File: src/rtl/seg_pkg.sv
// Shared types and segment encodings for the matchstick display stage.
// Segments are active-low, ordered {g,f,e,d,c,b,a}.
package seg_pkg;

    localparam logic [6:0] SEG_0     = 7'b1000000;
    localparam logic [6:0] SEG_1     = 7'b1111001;
    localparam logic [6:0] SEG_2     = 7'b0100100;
    localparam logic [6:0] SEG_3     = 7'b0110000;
    localparam logic [6:0] SEG_4     = 7'b0011001;
    localparam logic [6:0] SEG_5     = 7'b0010010;
    localparam logic [6:0] SEG_6     = 7'b0000010;
    localparam logic [6:0] SEG_7     = 7'b1111000;
    localparam logic [6:0] SEG_8     = 7'b0000000;
    localparam logic [6:0] SEG_9     = 7'b0010000;
    localparam logic [6:0] SEG_E     = 7'b0000110;
    localparam logic [6:0] SEG_R     = 7'b0101111;
    localparam logic [6:0] SEG_N     = 7'b0101011;
    localparam logic [6:0] SEG_D     = 7'b0100001;
    localparam logic [6:0] SEG_DASH  = 7'b0111111;
    localparam logic [6:0] SEG_BLANK = 7'b1111111;

    typedef logic [1:0] digit_idx_t;

    typedef enum logic [1:0] {
        IDLE,
        SHIFT,
        DONE
    } conv_state_e;

    function automatic logic [6:0] seg_digit(input logic [3:0] v);
        logic [6:0] s;
        case (v)
            4'd0:    s = SEG_0;
            4'd1:    s = SEG_1;
            4'd2:    s = SEG_2;
            4'd3:    s = SEG_3;
            4'd4:    s = SEG_4;
            4'd5:    s = SEG_5;
            4'd6:    s = SEG_6;
            4'd7:    s = SEG_7;
            4'd8:    s = SEG_8;
            4'd9:    s = SEG_9;
            default: s = SEG_BLANK;
        endcase
        return s;
    endfunction

    // Add 3 to every BCD nibble that is 5 or more, ahead of the next left shift.
    function automatic logic [19:0] dabble_adjust(input logic [19:0] v);
        logic [19:0] r;
        r = v;
        for (int i = 0; i < 5; i++) begin
            if (v[i*4 +: 4] >= 4'd5) r[i*4 +: 4] = v[i*4 +: 4] + 4'd3;
        end
        return r;
    endfunction

endpackage

File: src/rtl/seg_display_scan_if.sv
// Game-FSM to display-stage bundle: stick count and flags in, digit scan out.
interface seg_display_scan_if;

    logic [15:0] datain;
    logic        user;
    logic        wrong;
    logic        finish;
    logic [3:0]  grounds;
    logic [6:0]  display;

    modport master (
        output datain, user, wrong, finish,
        input  grounds, display
    );

    modport slave (
        input  datain, user, wrong, finish,
        output grounds, display
    );

endinterface

File: src/rtl/bcd_double_dabble.sv
// Sequential binary-to-BCD converter: one load cycle, then sixteen add-3/shift cycles.
module bcd_double_dabble
    import seg_pkg::*;
(
    input  logic        clk,
    input  logic        rst_n,
    input  logic        start,
    input  logic [15:0] bin,
    output logic        busy,
    output logic        done,
    output logic [19:0] bcd
);

    conv_state_e state_q, state_d;
    logic [35:0] sr_q, sr_d;
    logic [3:0]  cnt_q, cnt_d;

    always_comb begin
        state_d = state_q;
        sr_d    = sr_q;
        cnt_d   = cnt_q;
        unique case (state_q)
            IDLE: begin
                if (start) begin
                    sr_d    = {20'd0, bin};
                    cnt_d   = '0;
                    state_d = SHIFT;
                end
            end
            SHIFT: begin
                sr_d  = {dabble_adjust(sr_q[35:16]), sr_q[15:0]} << 1;
                cnt_d = cnt_q + 4'd1;
                if (cnt_q == 4'd15) state_d = DONE;
            end
            DONE:    state_d = IDLE;
            default: state_d = IDLE;
        endcase
    end

    always_ff @(posedge clk or negedge rst_n) begin
        if (!rst_n) begin
            state_q <= IDLE;
            sr_q    <= '0;
            cnt_q   <= '0;
        end else begin
            state_q <= state_d;
            sr_q    <= sr_d;
            cnt_q   <= cnt_d;
        end
    end

    assign busy = (state_q != IDLE);
    assign done = (state_q == DONE);
    assign bcd  = sr_q[35:16];

endmodule

File: src/rtl/seg_display_scan.sv
// Four-digit common-anode scan of the remaining stick count, with blanking and text messages.
module seg_display_scan
    import seg_pkg::*;
#(
    parameter int unsigned REFRESH_BITS = 16,
    parameter int unsigned BLINK_BITS   = 24
) (
    input  logic               clk,
    input  logic               rst_n,
    seg_display_scan_if.slave  bus
);

    logic [15:0]             last_q, last_d;
    logic                    conv_valid_q, conv_valid_d;
    logic [11:0]             bcd_q, bcd_d;
    logic                    ovf_q, ovf_d;
    logic [REFRESH_BITS-1:0] refresh_q, refresh_d;
    digit_idx_t              idx_q, idx_d;
    logic [BLINK_BITS-1:0]   blink_q, blink_d;
    logic [3:0]              grounds_q, grounds_d;
    logic [6:0]              display_q, display_d;

    logic        start;
    logic        conv_busy;
    logic        conv_done;
    logic [19:0] conv_bcd;
    logic        unused_bcd_hi;
    logic        refresh_wrap;
    logic [6:0]  digit_seg;

    bcd_double_dabble u_conv (
        .clk   (clk),
        .rst_n (rst_n),
        .start (start),
        .bin   (bus.datain),
        .busy  (conv_busy),
        .done  (conv_done),
        .bcd   (conv_bcd)
    );

    assign unused_bcd_hi = ^conv_bcd[19:12];

    // A new conversion is launched whenever the converter is free and the shown value is stale.
    always_comb begin
        last_d       = last_q;
        conv_valid_d = conv_valid_q;
        bcd_d        = bcd_q;
        ovf_d        = ovf_q;
        start        = 1'b0;
        if (!conv_busy && (!conv_valid_q || (bus.datain != last_q))) begin
            start  = 1'b1;
            last_d = bus.datain;
        end
        if (conv_done) begin
            bcd_d        = conv_bcd[11:0];
            ovf_d        = (last_q > 16'd999);
            conv_valid_d = 1'b1;
        end
    end

    always_comb begin
        refresh_wrap = &refresh_q;
        refresh_d    = refresh_q + REFRESH_BITS'(1);
        blink_d      = blink_q + BLINK_BITS'(1);
        idx_d        = refresh_wrap ? idx_q + digit_idx_t'(1) : idx_q;
    end

    // Content of the digit about to be selected; finish outranks wrong outranks the count.
    always_comb begin
        digit_seg = SEG_BLANK;
        if (bus.finish) begin
            unique case (idx_d)
                2'd3: digit_seg = bus.user ? SEG_2 : SEG_1;
                2'd2: digit_seg = SEG_E;
                2'd1: digit_seg = SEG_N;
                default: digit_seg = SEG_D;
            endcase
        end else if (bus.wrong) begin
            if (!blink_q[BLINK_BITS-1]) begin
                unique case (idx_d)
                    2'd3: digit_seg = SEG_BLANK;
                    2'd2: digit_seg = SEG_E;
                    default: digit_seg = SEG_R;
                endcase
            end
        end else if (idx_d == 2'd3) begin
            digit_seg = bus.user ? SEG_2 : SEG_1;
        end else if (conv_valid_q) begin
            if (ovf_q) begin
                digit_seg = SEG_DASH;
            end else begin
                unique case (idx_d)
                    2'd2: digit_seg = (bcd_q[11:8] == 4'd0) ? SEG_BLANK : seg_digit(bcd_q[11:8]);
                    2'd1: digit_seg = (bcd_q[11:4] == 8'd0) ? SEG_BLANK : seg_digit(bcd_q[7:4]);
                    default: digit_seg = seg_digit(bcd_q[3:0]);
                endcase
            end
        end
    end

    // grounds==1111 only right after reset, so d0 gets driven on the first clock.
    always_comb begin
        grounds_d = grounds_q;
        display_d = display_q;
        if (refresh_wrap || (grounds_q == 4'b1111)) begin
            grounds_d = ~(4'b0001 << idx_d);
            display_d = digit_seg;
        end
    end

    always_ff @(posedge clk or negedge rst_n) begin
        if (!rst_n) begin
            last_q       <= '0;
            conv_valid_q <= 1'b0;
            bcd_q        <= '0;
            ovf_q        <= 1'b0;
            refresh_q    <= '0;
            idx_q        <= '0;
            blink_q      <= '0;
            grounds_q    <= 4'b1111;
            display_q    <= SEG_BLANK;
        end else begin
            last_q       <= last_d;
            conv_valid_q <= conv_valid_d;
            bcd_q        <= bcd_d;
            ovf_q        <= ovf_d;
            refresh_q    <= refresh_d;
            idx_q        <= idx_d;
            blink_q      <= blink_d;
            grounds_q    <= grounds_d;
            display_q    <= display_d;
        end
    end

    assign bus.grounds = grounds_q;
    assign bus.display = display_q;

endmodule

File: src/flat_wrapper.sv
// flat-port wrapper written by rule: the top's interface ports become plain ports
module seg_display_scan_flat import seg_pkg::*;
#(
    parameter int unsigned REFRESH_BITS = 16,
    parameter int unsigned BLINK_BITS   = 24
)
  (clk, rst_n, bus_datain, bus_user, bus_wrong, bus_finish, bus_grounds, bus_display);
  seg_display_scan_if bus_i ();
  input  logic clk;
  input  logic rst_n;
  input wire logic [$bits(bus_i.datain)-1:0] bus_datain;
  input wire logic [$bits(bus_i.user)-1:0] bus_user;
  input wire logic [$bits(bus_i.wrong)-1:0] bus_wrong;
  input wire logic [$bits(bus_i.finish)-1:0] bus_finish;
  output wire logic [$bits(bus_i.grounds)-1:0] bus_grounds;
  output wire logic [$bits(bus_i.display)-1:0] bus_display;
  assign bus_i.datain = bus_datain;
  assign bus_i.user = bus_user;
  assign bus_i.wrong = bus_wrong;
  assign bus_i.finish = bus_finish;
  assign bus_grounds = bus_i.grounds;
  assign bus_display = bus_i.display;
  seg_display_scan #(.REFRESH_BITS(REFRESH_BITS), .BLINK_BITS(BLINK_BITS)) u_core (.clk(clk), .rst_n(rst_n), .bus(bus_i));
endmodule
File: config.mk
export PLATFORM = asap7
export DESIGN_NAME = seg_display_scan_flat
export DESIGN_NICKNAME = d
export VERILOG_FILES = /design/src/rtl/seg_pkg.sv /design/src/rtl/seg_display_scan_if.sv /design/src/rtl/bcd_double_dabble.sv /design/src/rtl/seg_display_scan.sv /design/src/flat_wrapper.sv
export SDC_FILE = /design/constraint.sdc
export NUM_CORES = 1
export LEC_CHECK = 0
export BUFFER_PORTS_ARGS = -buffer_cell BUFx2_ASAP7_75t_R
export CAP_MARGIN = 30
export CORE_ASPECT_RATIO = 0.6
export CORE_MARGIN = 1
export CORE_UTILIZATION = 60
export CORNER = WC
export CTS_CLUSTER_SIZE = 14
export DETAILED_ROUTE_END_ITERATION = 7
export PLACE_DENSITY = 0.84
export SLEW_MARGIN = 30
export SYNTH_ARGS = -nofsm -noshare
export SYNTH_HDL_FRONTEND = slang
export SYNTH_SLANG_ARGS = --single-unit
File: constraint.sdc
# times in ps, capacitances in fF
create_clock -name clk -period 850 [get_ports clk]
set_clock_uncertainty 5 [all_clocks]
set_input_delay 85 -clock clk [delete_from_list [all_inputs] [get_ports clk]]
set_output_delay 85 -clock clk [all_outputs]
set_load 2 [all_outputs]
==> results of run 1 <==
## through the flow
step,util (%),hold WS [ps],power [mW],cells,cell area [sq um]
6_report,70.3,5.70,0.558,853,107
5_1_grt,70.3,0.359,0.577,853,107
2_1_floorplan,-,37.2,0.405,742,99.6
3_3_place_gp,66.2,75.5,0.413,801,101
4_1_cts,70.1,1.02,0.556,849,107
3_5_place_dp,66.3,77.3,0.422,803,101
## layer usage
layer | part of all wire, % | wire [microns] | vias to the layer above
M1 | - | - | 2344
M2 | 37 | 635 | 3620
M3 | 47 | 790 | 545
M4 | 14 | 229 | 51
M5 | 2.4 | 41 | 0
M6 | 0 | 0 | 0
M7 | 0 | 0 | -
## power groups by stage
| stage | Clock [mW] | Sequential [mW] | Combinational [mW] |
|---|---|---|---|
| global placement | 0 | 0.198 | 0.215 |
| finish | 0.133 | 0.198 | 0.226 |
| CTS | 0.134 | 0.197 | 0.224 |
| detailed placement | 0 | 0.199 | 0.222 |
| global route | 0.139 | 0.201 | 0.237 |
| floorplan | 0 | 0.183 | 0.222 |
## area by class of cell
class,count,area [sq um],area share [%]
Multi-Input combinational cell,412,44.6,41.5
Inverter,50,2.22,2.06
Clock inverter,11,0.919,0.856
Tie cell,117,5.12,4.77
Timing Repair Buffer,55,4.24,3.95
Sequential cell,117,44.4,41.3
Clock buffer,21,3.89,3.63
Tap cell,70,2.04,1.90
## worst paths after layout
path,from,endpoint,slack [ps],cells after the start
worst max register to register,u_core.blink_q[0]$_DFF_PN0_,u_core.blink_q[20]$_DFF_PN0_,137,7
worst min-delay path,bus_datain[14],u_core.last_q[14]$_DFFE_PN0P_,6,2
worst max-delay path,u_core.blink_q[0]$_DFF_PN0_,u_core.blink_q[20]$_DFF_PN0_,137,7
max in group asynchronous,rst_n,u_core.bus.grounds[0]$_DFFE_PN1P_,598,4
min in group asynchronous,rst_n,u_core.last_q[4]$_DFFE_PN0P_,18,3
worst min register to register,u_core.u_conv.sr_q[15]$_DFFE_PN0P_,u_core.u_conv.sr_q[16]$_DFFE_PN0P_,74,1
## sequential cells by signal, summed over array words and instances (netlist names)
| register | cells |
|---|---|
| u_core.refresh_q | 16 |
| u_core.blink_q | 24 |
| u_core.idx_q | 2 |
| u_core.bus.grounds | 4 |
| u_core.u_conv.state_q | 2 |
| u_core.conv_valid_q | 1 |
| u_core.bus.display | 7 |
| u_core.u_conv.sr_q | 28 |
| u_core.u_conv.cnt_q | 4 |
| u_core.bcd_q | 12 |
| u_core.ovf_q | 1 |
| u_core.last_q | 16 |
## logic make-up after synthesis
family                 share of synthesized area [%]
AO/OA/AOI/OAI                                   21.1
AND/OR/NAND/NOR                                 18.2
XOR/XNOR                                        7.83
flip-flops                                      46.9
buffers and inverters                           5.94
other                                         0.0463
## placed cells by master (no fill, tap or decap), types with 4 or more instances in the layout
| cell type | instances |
|---|---|
| OR4x1 | 13 |
| AO21x1 | 33 |
| XNOR2x2 | 5 |
| TIEHIx1 | 117 |
| AO22x1 | 5 |
| XOR2x2 | 39 |
| AND3x1 | 12 |
| OR2x2 | 15 |
| BUFx10 | 17 |
| NAND2x1 | 65 |
| INVx1 | 49 |
| AOI21x1 | 21 |
| INVx4 | 5 |
| DFFASRHQNx1 | 117 |
| OAI21x1 | 22 |
| AND2x2 | 20 |
| NOR2x1 | 12 |
| AO221x1 | 8 |
| OA211x2 | 26 |
| AND4x1 | 10 |
| INVx3 | 6 |
| AO32x1 | 15 |
| OR3x1 | 32 |
| BUFx2 | 51 |
| OR5x1 | 4 |
| OAI22x1 | 5 |
| OA21x2 | 37 |
| AND5x1 | 5 |
## worst reg2reg max path, delay by kind of cell, from the launching register on
family	cells	stage delay [ps]
simple gates	6	502
flops	1	119
xor+xnor	1	52
==> results.py, run 1 <==
metrics = {
    "sta": {
        "max_clock_freq_ghz": 1.40,
        "fin_crit_ps": 713,
        "final.setup.worst_slack_ps": 137,
        "period_share_pct": 83.9,
        "unrepaired_setup_endpoints_after_global_routing": "false",
        "final-max-slew-violation-count": 0,
        "setup_tns_ps": 0,
        "final-hold-violation-count": 0,
        "setup-violations-final": 0,
        "slew_worst_pin_ps": 209,
        "max-slew-margin-rel_pct": 34.6,
    },
    "pwr": {
        "p_sw_share_pct": 36.5,
        "p_leak_nw": 1030,
        "power.combinational.fraction_pct": 40.5,
        "power_density_nw_per_um2": 5200,
        "p_int_mw": 0.353,
        "pwr-share-clk_pct": 23.9,
        "peakVddDrop_mv": 3.18,
        "share_seq_of_total_power_pct": 35.6,
        "power.switching_mw": 0.204,
    },
    "logic_synthesis": {
        "number_of_unique_standard_cell_types_used_by_synthesis": 33,
        "synthArstFlopShare_pct": 100,
        "number_of_flip_flops_and_latches_in_the_synthesized_netlist": 117,
        "post-synth-top-area-fraction_pct": 46.9,
        "yosys_most_used_dff": "DFFASRHQNx1",
        "synth-seq-area-share_pct": 46.9,
        "post_synth_main_area_contributors": "DFFASRHQNx1 (47%), XOR2x2 (6.6%), NAND2x1 (6.0%), OA21x2 (4.0%), BUFx2 (3.3%)",
        "syn_avg_cell_area_sq_um": 0.151,
        "synthTopCellsByCount": "DFFASRHQNx1 (117), NAND2x1 (65), INVx1 (49)",
        "count_of_synthesis_stage_warnings_from_yosys": 1,
        "synthesis.instances": 626,
        "synth_top_cell_by_area": "DFFASRHQNx1",
        "most_numerous_cell_in_the_yosys_netlist": "DFFASRHQNx1",
        "syn-cell-area_sq_um": 94.6,
    },
    "clock_network": {
        "worstSkewPairLatency_ps": 121,
        "clockRootBuffer": "BUFx4",
        "cts_tree": "built",
        "cts.htree.levels": 4,
        "cts.sink_count": 117,
        "cts.path.max_buffers": 2,
        "cts_buffers": 17,
        "clk_transition_reported_paths_ps": 23,
        "post_cts_setup_bufs": 0,
        "cts.hold.buffers_added": 14,
        "cts_repair_resize_count": 0,
    },
    "routing": {
        "wl_per_cell_microns": 1.99,
        "via_count": 6560,
        "drc": 0,
        "drt-vias-per-instance": 7.69,
        "finalWirelength_microns": 1700,
        "drt_first_iter_violations": 187,
        "ant_nets": 0,
        "detailedRoute.firstPassIterationCount": 4,
    },
    "global_route": {
        "busiest_layer": "M2",
        "grt-ovfl-total": 0,
        "global_route.usage.m2_pct": 26.7,
        "global_route.usage.m4_pct": 2.62,
        "grt_pass1_vias": 5867,
        "grtUsagem3_pct": 18.4,
        "grt_usage_pct": 10.1,
        "grt_start_max_net_pins": 76,
        "grt_pass1_wl_microns": 2810,
    },
    "placement": {
        "detailedPlacementHpwl_microns": 1230,
        "placement.io_buffers": 31,
        "gp_congestion": 0.587,
        "dp_worst_setup_slack_ps": 149,
    },
    "setup_path": {
        "critical_path_buf_inv_count": 0,
        "worst_path_dominant_cell_family": "simple AND/OR/NAND/NOR gates",
        "arrival_ps": 795,
        "worst_path_largest_cell_delay_ps": 119,
        "most_common_cell_on_crit_path": "OR5x1",
        "crit_path_end_kind": "flip-flop",
        "path_max_fanout": 7,
        "timing.critical_path.slowest_stage_cell": "DFFASRHQNx1",
        "timing_worst_setup_path_type": "reg -> reg",
        "critical_path.cell_chain": "OR4x1, OR5x1, OR2x2, OR5x1, OR5x1, OR4x1, XOR2x2",
        "setup.worst_path.start_class": "flip-flop",
        "timing.critical_path.required_ps": 932,
    },
    "die": {
        "initial_utilization_pct": 62.0,
        "die_ar_sq_um": 213,
        "die_x_microns": 18.2,
        "boundaryPins": 32,
        "floorplan.die.height_microns": 11.7,
        "design.core.area_sq_um": 153,
        "placementRows": 35,
    },
    "finish": {
        "share_of_final_layout_standard_cells_stronger_than_drive_strength_1_pct": 29.8,
        "fill_cells": 688,
        "layout_nets": 791,
        "n_antenna_cell": 0,
        "layout-area-overhead-vs-synth_pct": 13.5,
    },
    "hold_path": {
        "hold_path.class": "in -> reg",
    },
    "outcome": {
        "outcome": "finished clean",
    },
    "job": {
        "maximum_capacitance_violations": 0,
    },
}
No activity file was read; power rests on OpenSTA's default activity.
==> inputs of run 2 (changes only) <==
Settings changed: ABC_AREA set to 1, CORE_UTILIZATION 60 to 56, PLACE_DENSITY 0.84 to 0.82.
Clock period 850 ps to 605 ps, I/O delays scaled along.
==> run 2 against run 1 <==
Via count is 0.29% lower; sequential power grew 34%; worst setup slack got worse by 120 ps; sequential share of layout area down 3.0 points; register-to-register slack got worse by 120 ps; utilization shrank 1.9 points; synthesized area up 3.1%; final cell count rose by 13%; worst hold slack got worse by 1.7 ps.
==> results.py, run 2 <==
metrics = {
    "finish": {
        "n_antenna_cell": 0,
        "layout_nets": 897,
        "largest_registers": "u_core.u_conv.sr_q x28, u_core.blink_q x24",
        "largest_register_ffs": 28,
        "share_of_final_layout_standard_cells_stronger_than_drive_strength_1_pct": 26.7,
        "layout-area-overhead-vs-synth_pct": 18.9,
        "largest-register": "u_core.u_conv.sr_q",
        "most-common-layout-cells": "DFFASRHQNx1 (117), TIEHIx1 (117), NOR2x1 (89)",
        "post_layout_nonfiller_instances": 963,
    },
    "global_route": {
        "grt_usage_pct": 9.43,
        "grt_pass1_wl_microns": 2880,
        "grt_pass1_vias": 6119,
        "grt-ovfl-total": 0,
        "grt_start_max_net_pins": 63,
    },
    "sta": {
        "slew_worst_pin_ps": 214,
        "fin_crit_ps": 588,
        "final-hold-violation-count": 0,
        "max_clock_freq_ghz": 1.70,
        "final-max-slew-violation-count": 0,
        "unrepaired_setup_endpoints_after_global_routing": "false",
        "max-slew-margin-rel_pct": 33.2,
        "setup-violations-final": 0,
        "period_share_pct": 97.2,
        "setup_tns_ps": 0,
    },
    "pwr": {
        "power.combinational.fraction_pct": 38.6,
        "power_density_nw_per_um2": 6810,
        "p_sw_share_pct": 33.9,
        "share_seq_of_total_power_pct": 33.7,
        "pwr-share-clk_pct": 27.7,
        "p_leak_nw": 1130,
        "power.switching_mw": 0.268,
        "peakVddDrop_mv": 2.66,
        "p_int_mw": 0.521,
    },
    "die": {
        "die_x_microns": 19.0,
        "die_ar_sq_um": 233,
        "boundaryPins": 32,
        "design.core.area_sq_um": 169,
        "placementRows": 37,
        "floorplan.die.height_microns": 12.2,
        "initial_utilization_pct": 57.5,
    },
    "logic_synthesis": {
        "synth-seq-area-share_pct": 45.5,
        "number_of_unique_standard_cell_types_used_by_synthesis": 29,
        "post_synth_main_area_contributors": "DFFASRHQNx1 (46%), NOR2x1 (8.0%), XOR2x2 (7.1%), AO21x1 (5.7%), NAND2x1 (5.6%)",
        "count_of_synthesis_stage_warnings_from_yosys": 1,
        "syn_avg_cell_area_sq_um": 0.144,
        "synthesis.instances": 675,
        "synthArstFlopShare_pct": 100,
        "yosys.area_share.xor_xnor_pct": 8.39,
        "post_synth_fa_ha_maj_area_fraction_pct": 0,
        "most_numerous_cell_in_the_yosys_netlist": "DFFASRHQNx1",
        "synthTopCellsByCount": "DFFASRHQNx1 (117), NOR2x1 (89), INVx1 (86)",
        "yosys_most_used_dff": "DFFASRHQNx1",
        "synth-compound-area-share_pct": 17.4,
        "number_of_flip_flops_and_latches_in_the_synthesized_netlist": 117,
        "post-synth-top-area-fraction_pct": 45.5,
        "synth_top_cell_by_area": "DFFASRHQNx1",
        "syn-cell-area_sq_um": 97.5,
        "largest_family_of_logic_cells_by_synthesized_area": "simple AND/OR/NAND/NOR gates",
        "synthSimpleGateAreaFrac_pct": 23.5,
    },
    "routing": {
        "ant_nets": 0,
        "drt_first_iter_violations": 142,
        "via_count": 6541,
        "wl_per_cell_microns": 1.76,
        "detailedRoute.firstPassIterationCount": 3,
        "drc": 0,
        "drt-vias-per-instance": 6.79,
        "finalWirelength_microns": 1700,
    },
    "clock_network": {
        "clockRootBuffer": "BUFx4",
        "cts.htree.levels": 4,
        "cts.sink_count": 117,
        "cts.path.max_buffers": 2,
        "clk_transition_reported_paths_ps": 22,
        "cts_tree": "built",
        "worstSkewPairLatency_ps": 124,
        "cts_buffers": 17,
    },
    "placement": {
        "placement.io_buffers": 31,
        "cell_count_post_placement": 890,
        "detailedPlacementHpwl_microns": 1210,
        "gp_congestion": 0.567,
    },
    "setup_path": {
        "setup.worst_path.start_class": "flip-flop",
        "timing_worst_setup_path_type": "reg -> reg",
        "arrival_ps": 673,
        "crit_path_end_kind": "flip-flop",
        "path_max_fanout": 8,
        "timing.critical_path.required_ps": 689,
    },
    "outcome": {
        "outcome": "finished clean",
    },
    "job": {
        "maximum_capacitance_violations": 0,
    },
    "hold_path": {
        "hold_path.class": "in -> reg",
    },
}
-- run 2: cell types whose count changed after synthesis, moves of 6 or more --
cell,change
AO21x1,+31
OR2x2,-14
NOR2x1,+77
OR3x1,-21
NAND3x1,+11
AO32x1,-15
AND3x1,+6
INVx1,+37
BUFx2,-27
OR4x1,-10
OA211x2,-24
AO221x1,-8
-- run 2: what timing repair did --
action / CTS / global route
endpoints found under the hold margin: 81 / 1
endpoints found under the setup margin: 0 / 1
setup buffers: 0 / 1
hold buffers: 36 / 2
resized for setup: 0 / 0
-- run 2: final timing paths --
path                                                           end                          startpoint  slack (ps)  cells after the start
worst max-delay path             u_core.bus.display[2]$_DFFE_PN1P_       u_core.refresh_q[0]$_DFF_PN0_          17                     12
worst min-delay path             u_core.u_conv.sr_q[0]$_DFFE_PN0P_                       bus_datain[0]           4                      4
worst max register to register   u_core.bus.display[2]$_DFFE_PN1P_       u_core.refresh_q[0]$_DFF_PN0_          17                     12
worst min register to register  u_core.u_conv.sr_q[16]$_DFFE_PN0P_  u_core.u_conv.sr_q[15]$_DFFE_PN0P_          78                      1
max in group asynchronous             u_core.last_q[9]$_DFFE_PN0P_                               rst_n         370                      8
min in group asynchronous            u_core.last_q[11]$_DFFE_PN0P_                               rst_n          14                      5
-- run 2: power groups by stage --
| stage | logic (mW) | clock network (mW) | registers (mW) |
|---|---|---|---|
| 2_1_floorplan | 0.267 | 0 | 0.261 |
| 3_3_place_gp | 0.290 | 0 | 0.266 |
| 3_5_place_dp | 0.296 | 0 | 0.268 |
| 4_1_cts | 0.302 | 0.220 | 0.266 |
| 5_1_grt | 0.319 | 0.228 | 0.270 |
| 6_report | 0.305 | 0.219 | 0.266 |
-- run 2: metrics by stage --
stage | util (%) | total power, mW | worst slack [ps] | hold WS, ps | area, sq um
floorplan | - | 0.528 | 78.5 | 12.7 | 103
global placement | 63.0 | 0.556 | 56.8 | 76.7 | 107
detailed placement | 63.0 | 0.564 | 41.1 | 78.6 | 107
CTS | 67.9 | 0.788 | 20.1 | 2.55 | 115
global route | 68.4 | 0.817 | 0.0216 | 0.372 | 116
finish | 68.4 | 0.790 | 16.8 | 3.98 | 116
-- run 2: kinds of logic (layout without fill, tap and decap cells) --
logic type	after synthesis	count (layout)
other	1	117
buffers and inverters	103	201
and+or+nand+nor	241	241
AOI/OAI and AO/OA	162	162
xor gates and xnor gates	51	51
DFF	117	117
-- run 2: area by class of cell --
cell class,count,area (sq um)
Fill cell,803,53.5
Multi-Input combinational cell,454,48.1
Sequential cell,117,44.4
Timing Repair Buffer,82,6.60
Clock buffer,29,5.47
Tie cell,117,5.12
Inverter,87,3.85
Tap cell,74,2.16
Clock inverter,3,0.248
-- run 2: metal layers --
layer	global-route usage (%)	routed length (microns)	vias to the layer above
M7	0	0	-
M6	0	0	0
M5	2.25	39	2
M4	2.82	174	36
M3	18.2	826	396
M2	23.1	656	3635
M1	-	-	2472
-- run 2: critical path, cell delays in order (launching register included) --
cell         delay [ps]
DFFASRHQNx1         115
NOR2x2               40
NAND2x2              28
NOR2x2               47
NAND2x2              37
XOR2x2               74
NOR2x2               42
NOR2x2               44
OAI21x1              29
AOI21x1              22
OAI21x1              16
BUFx2                33
AOI21x1              17
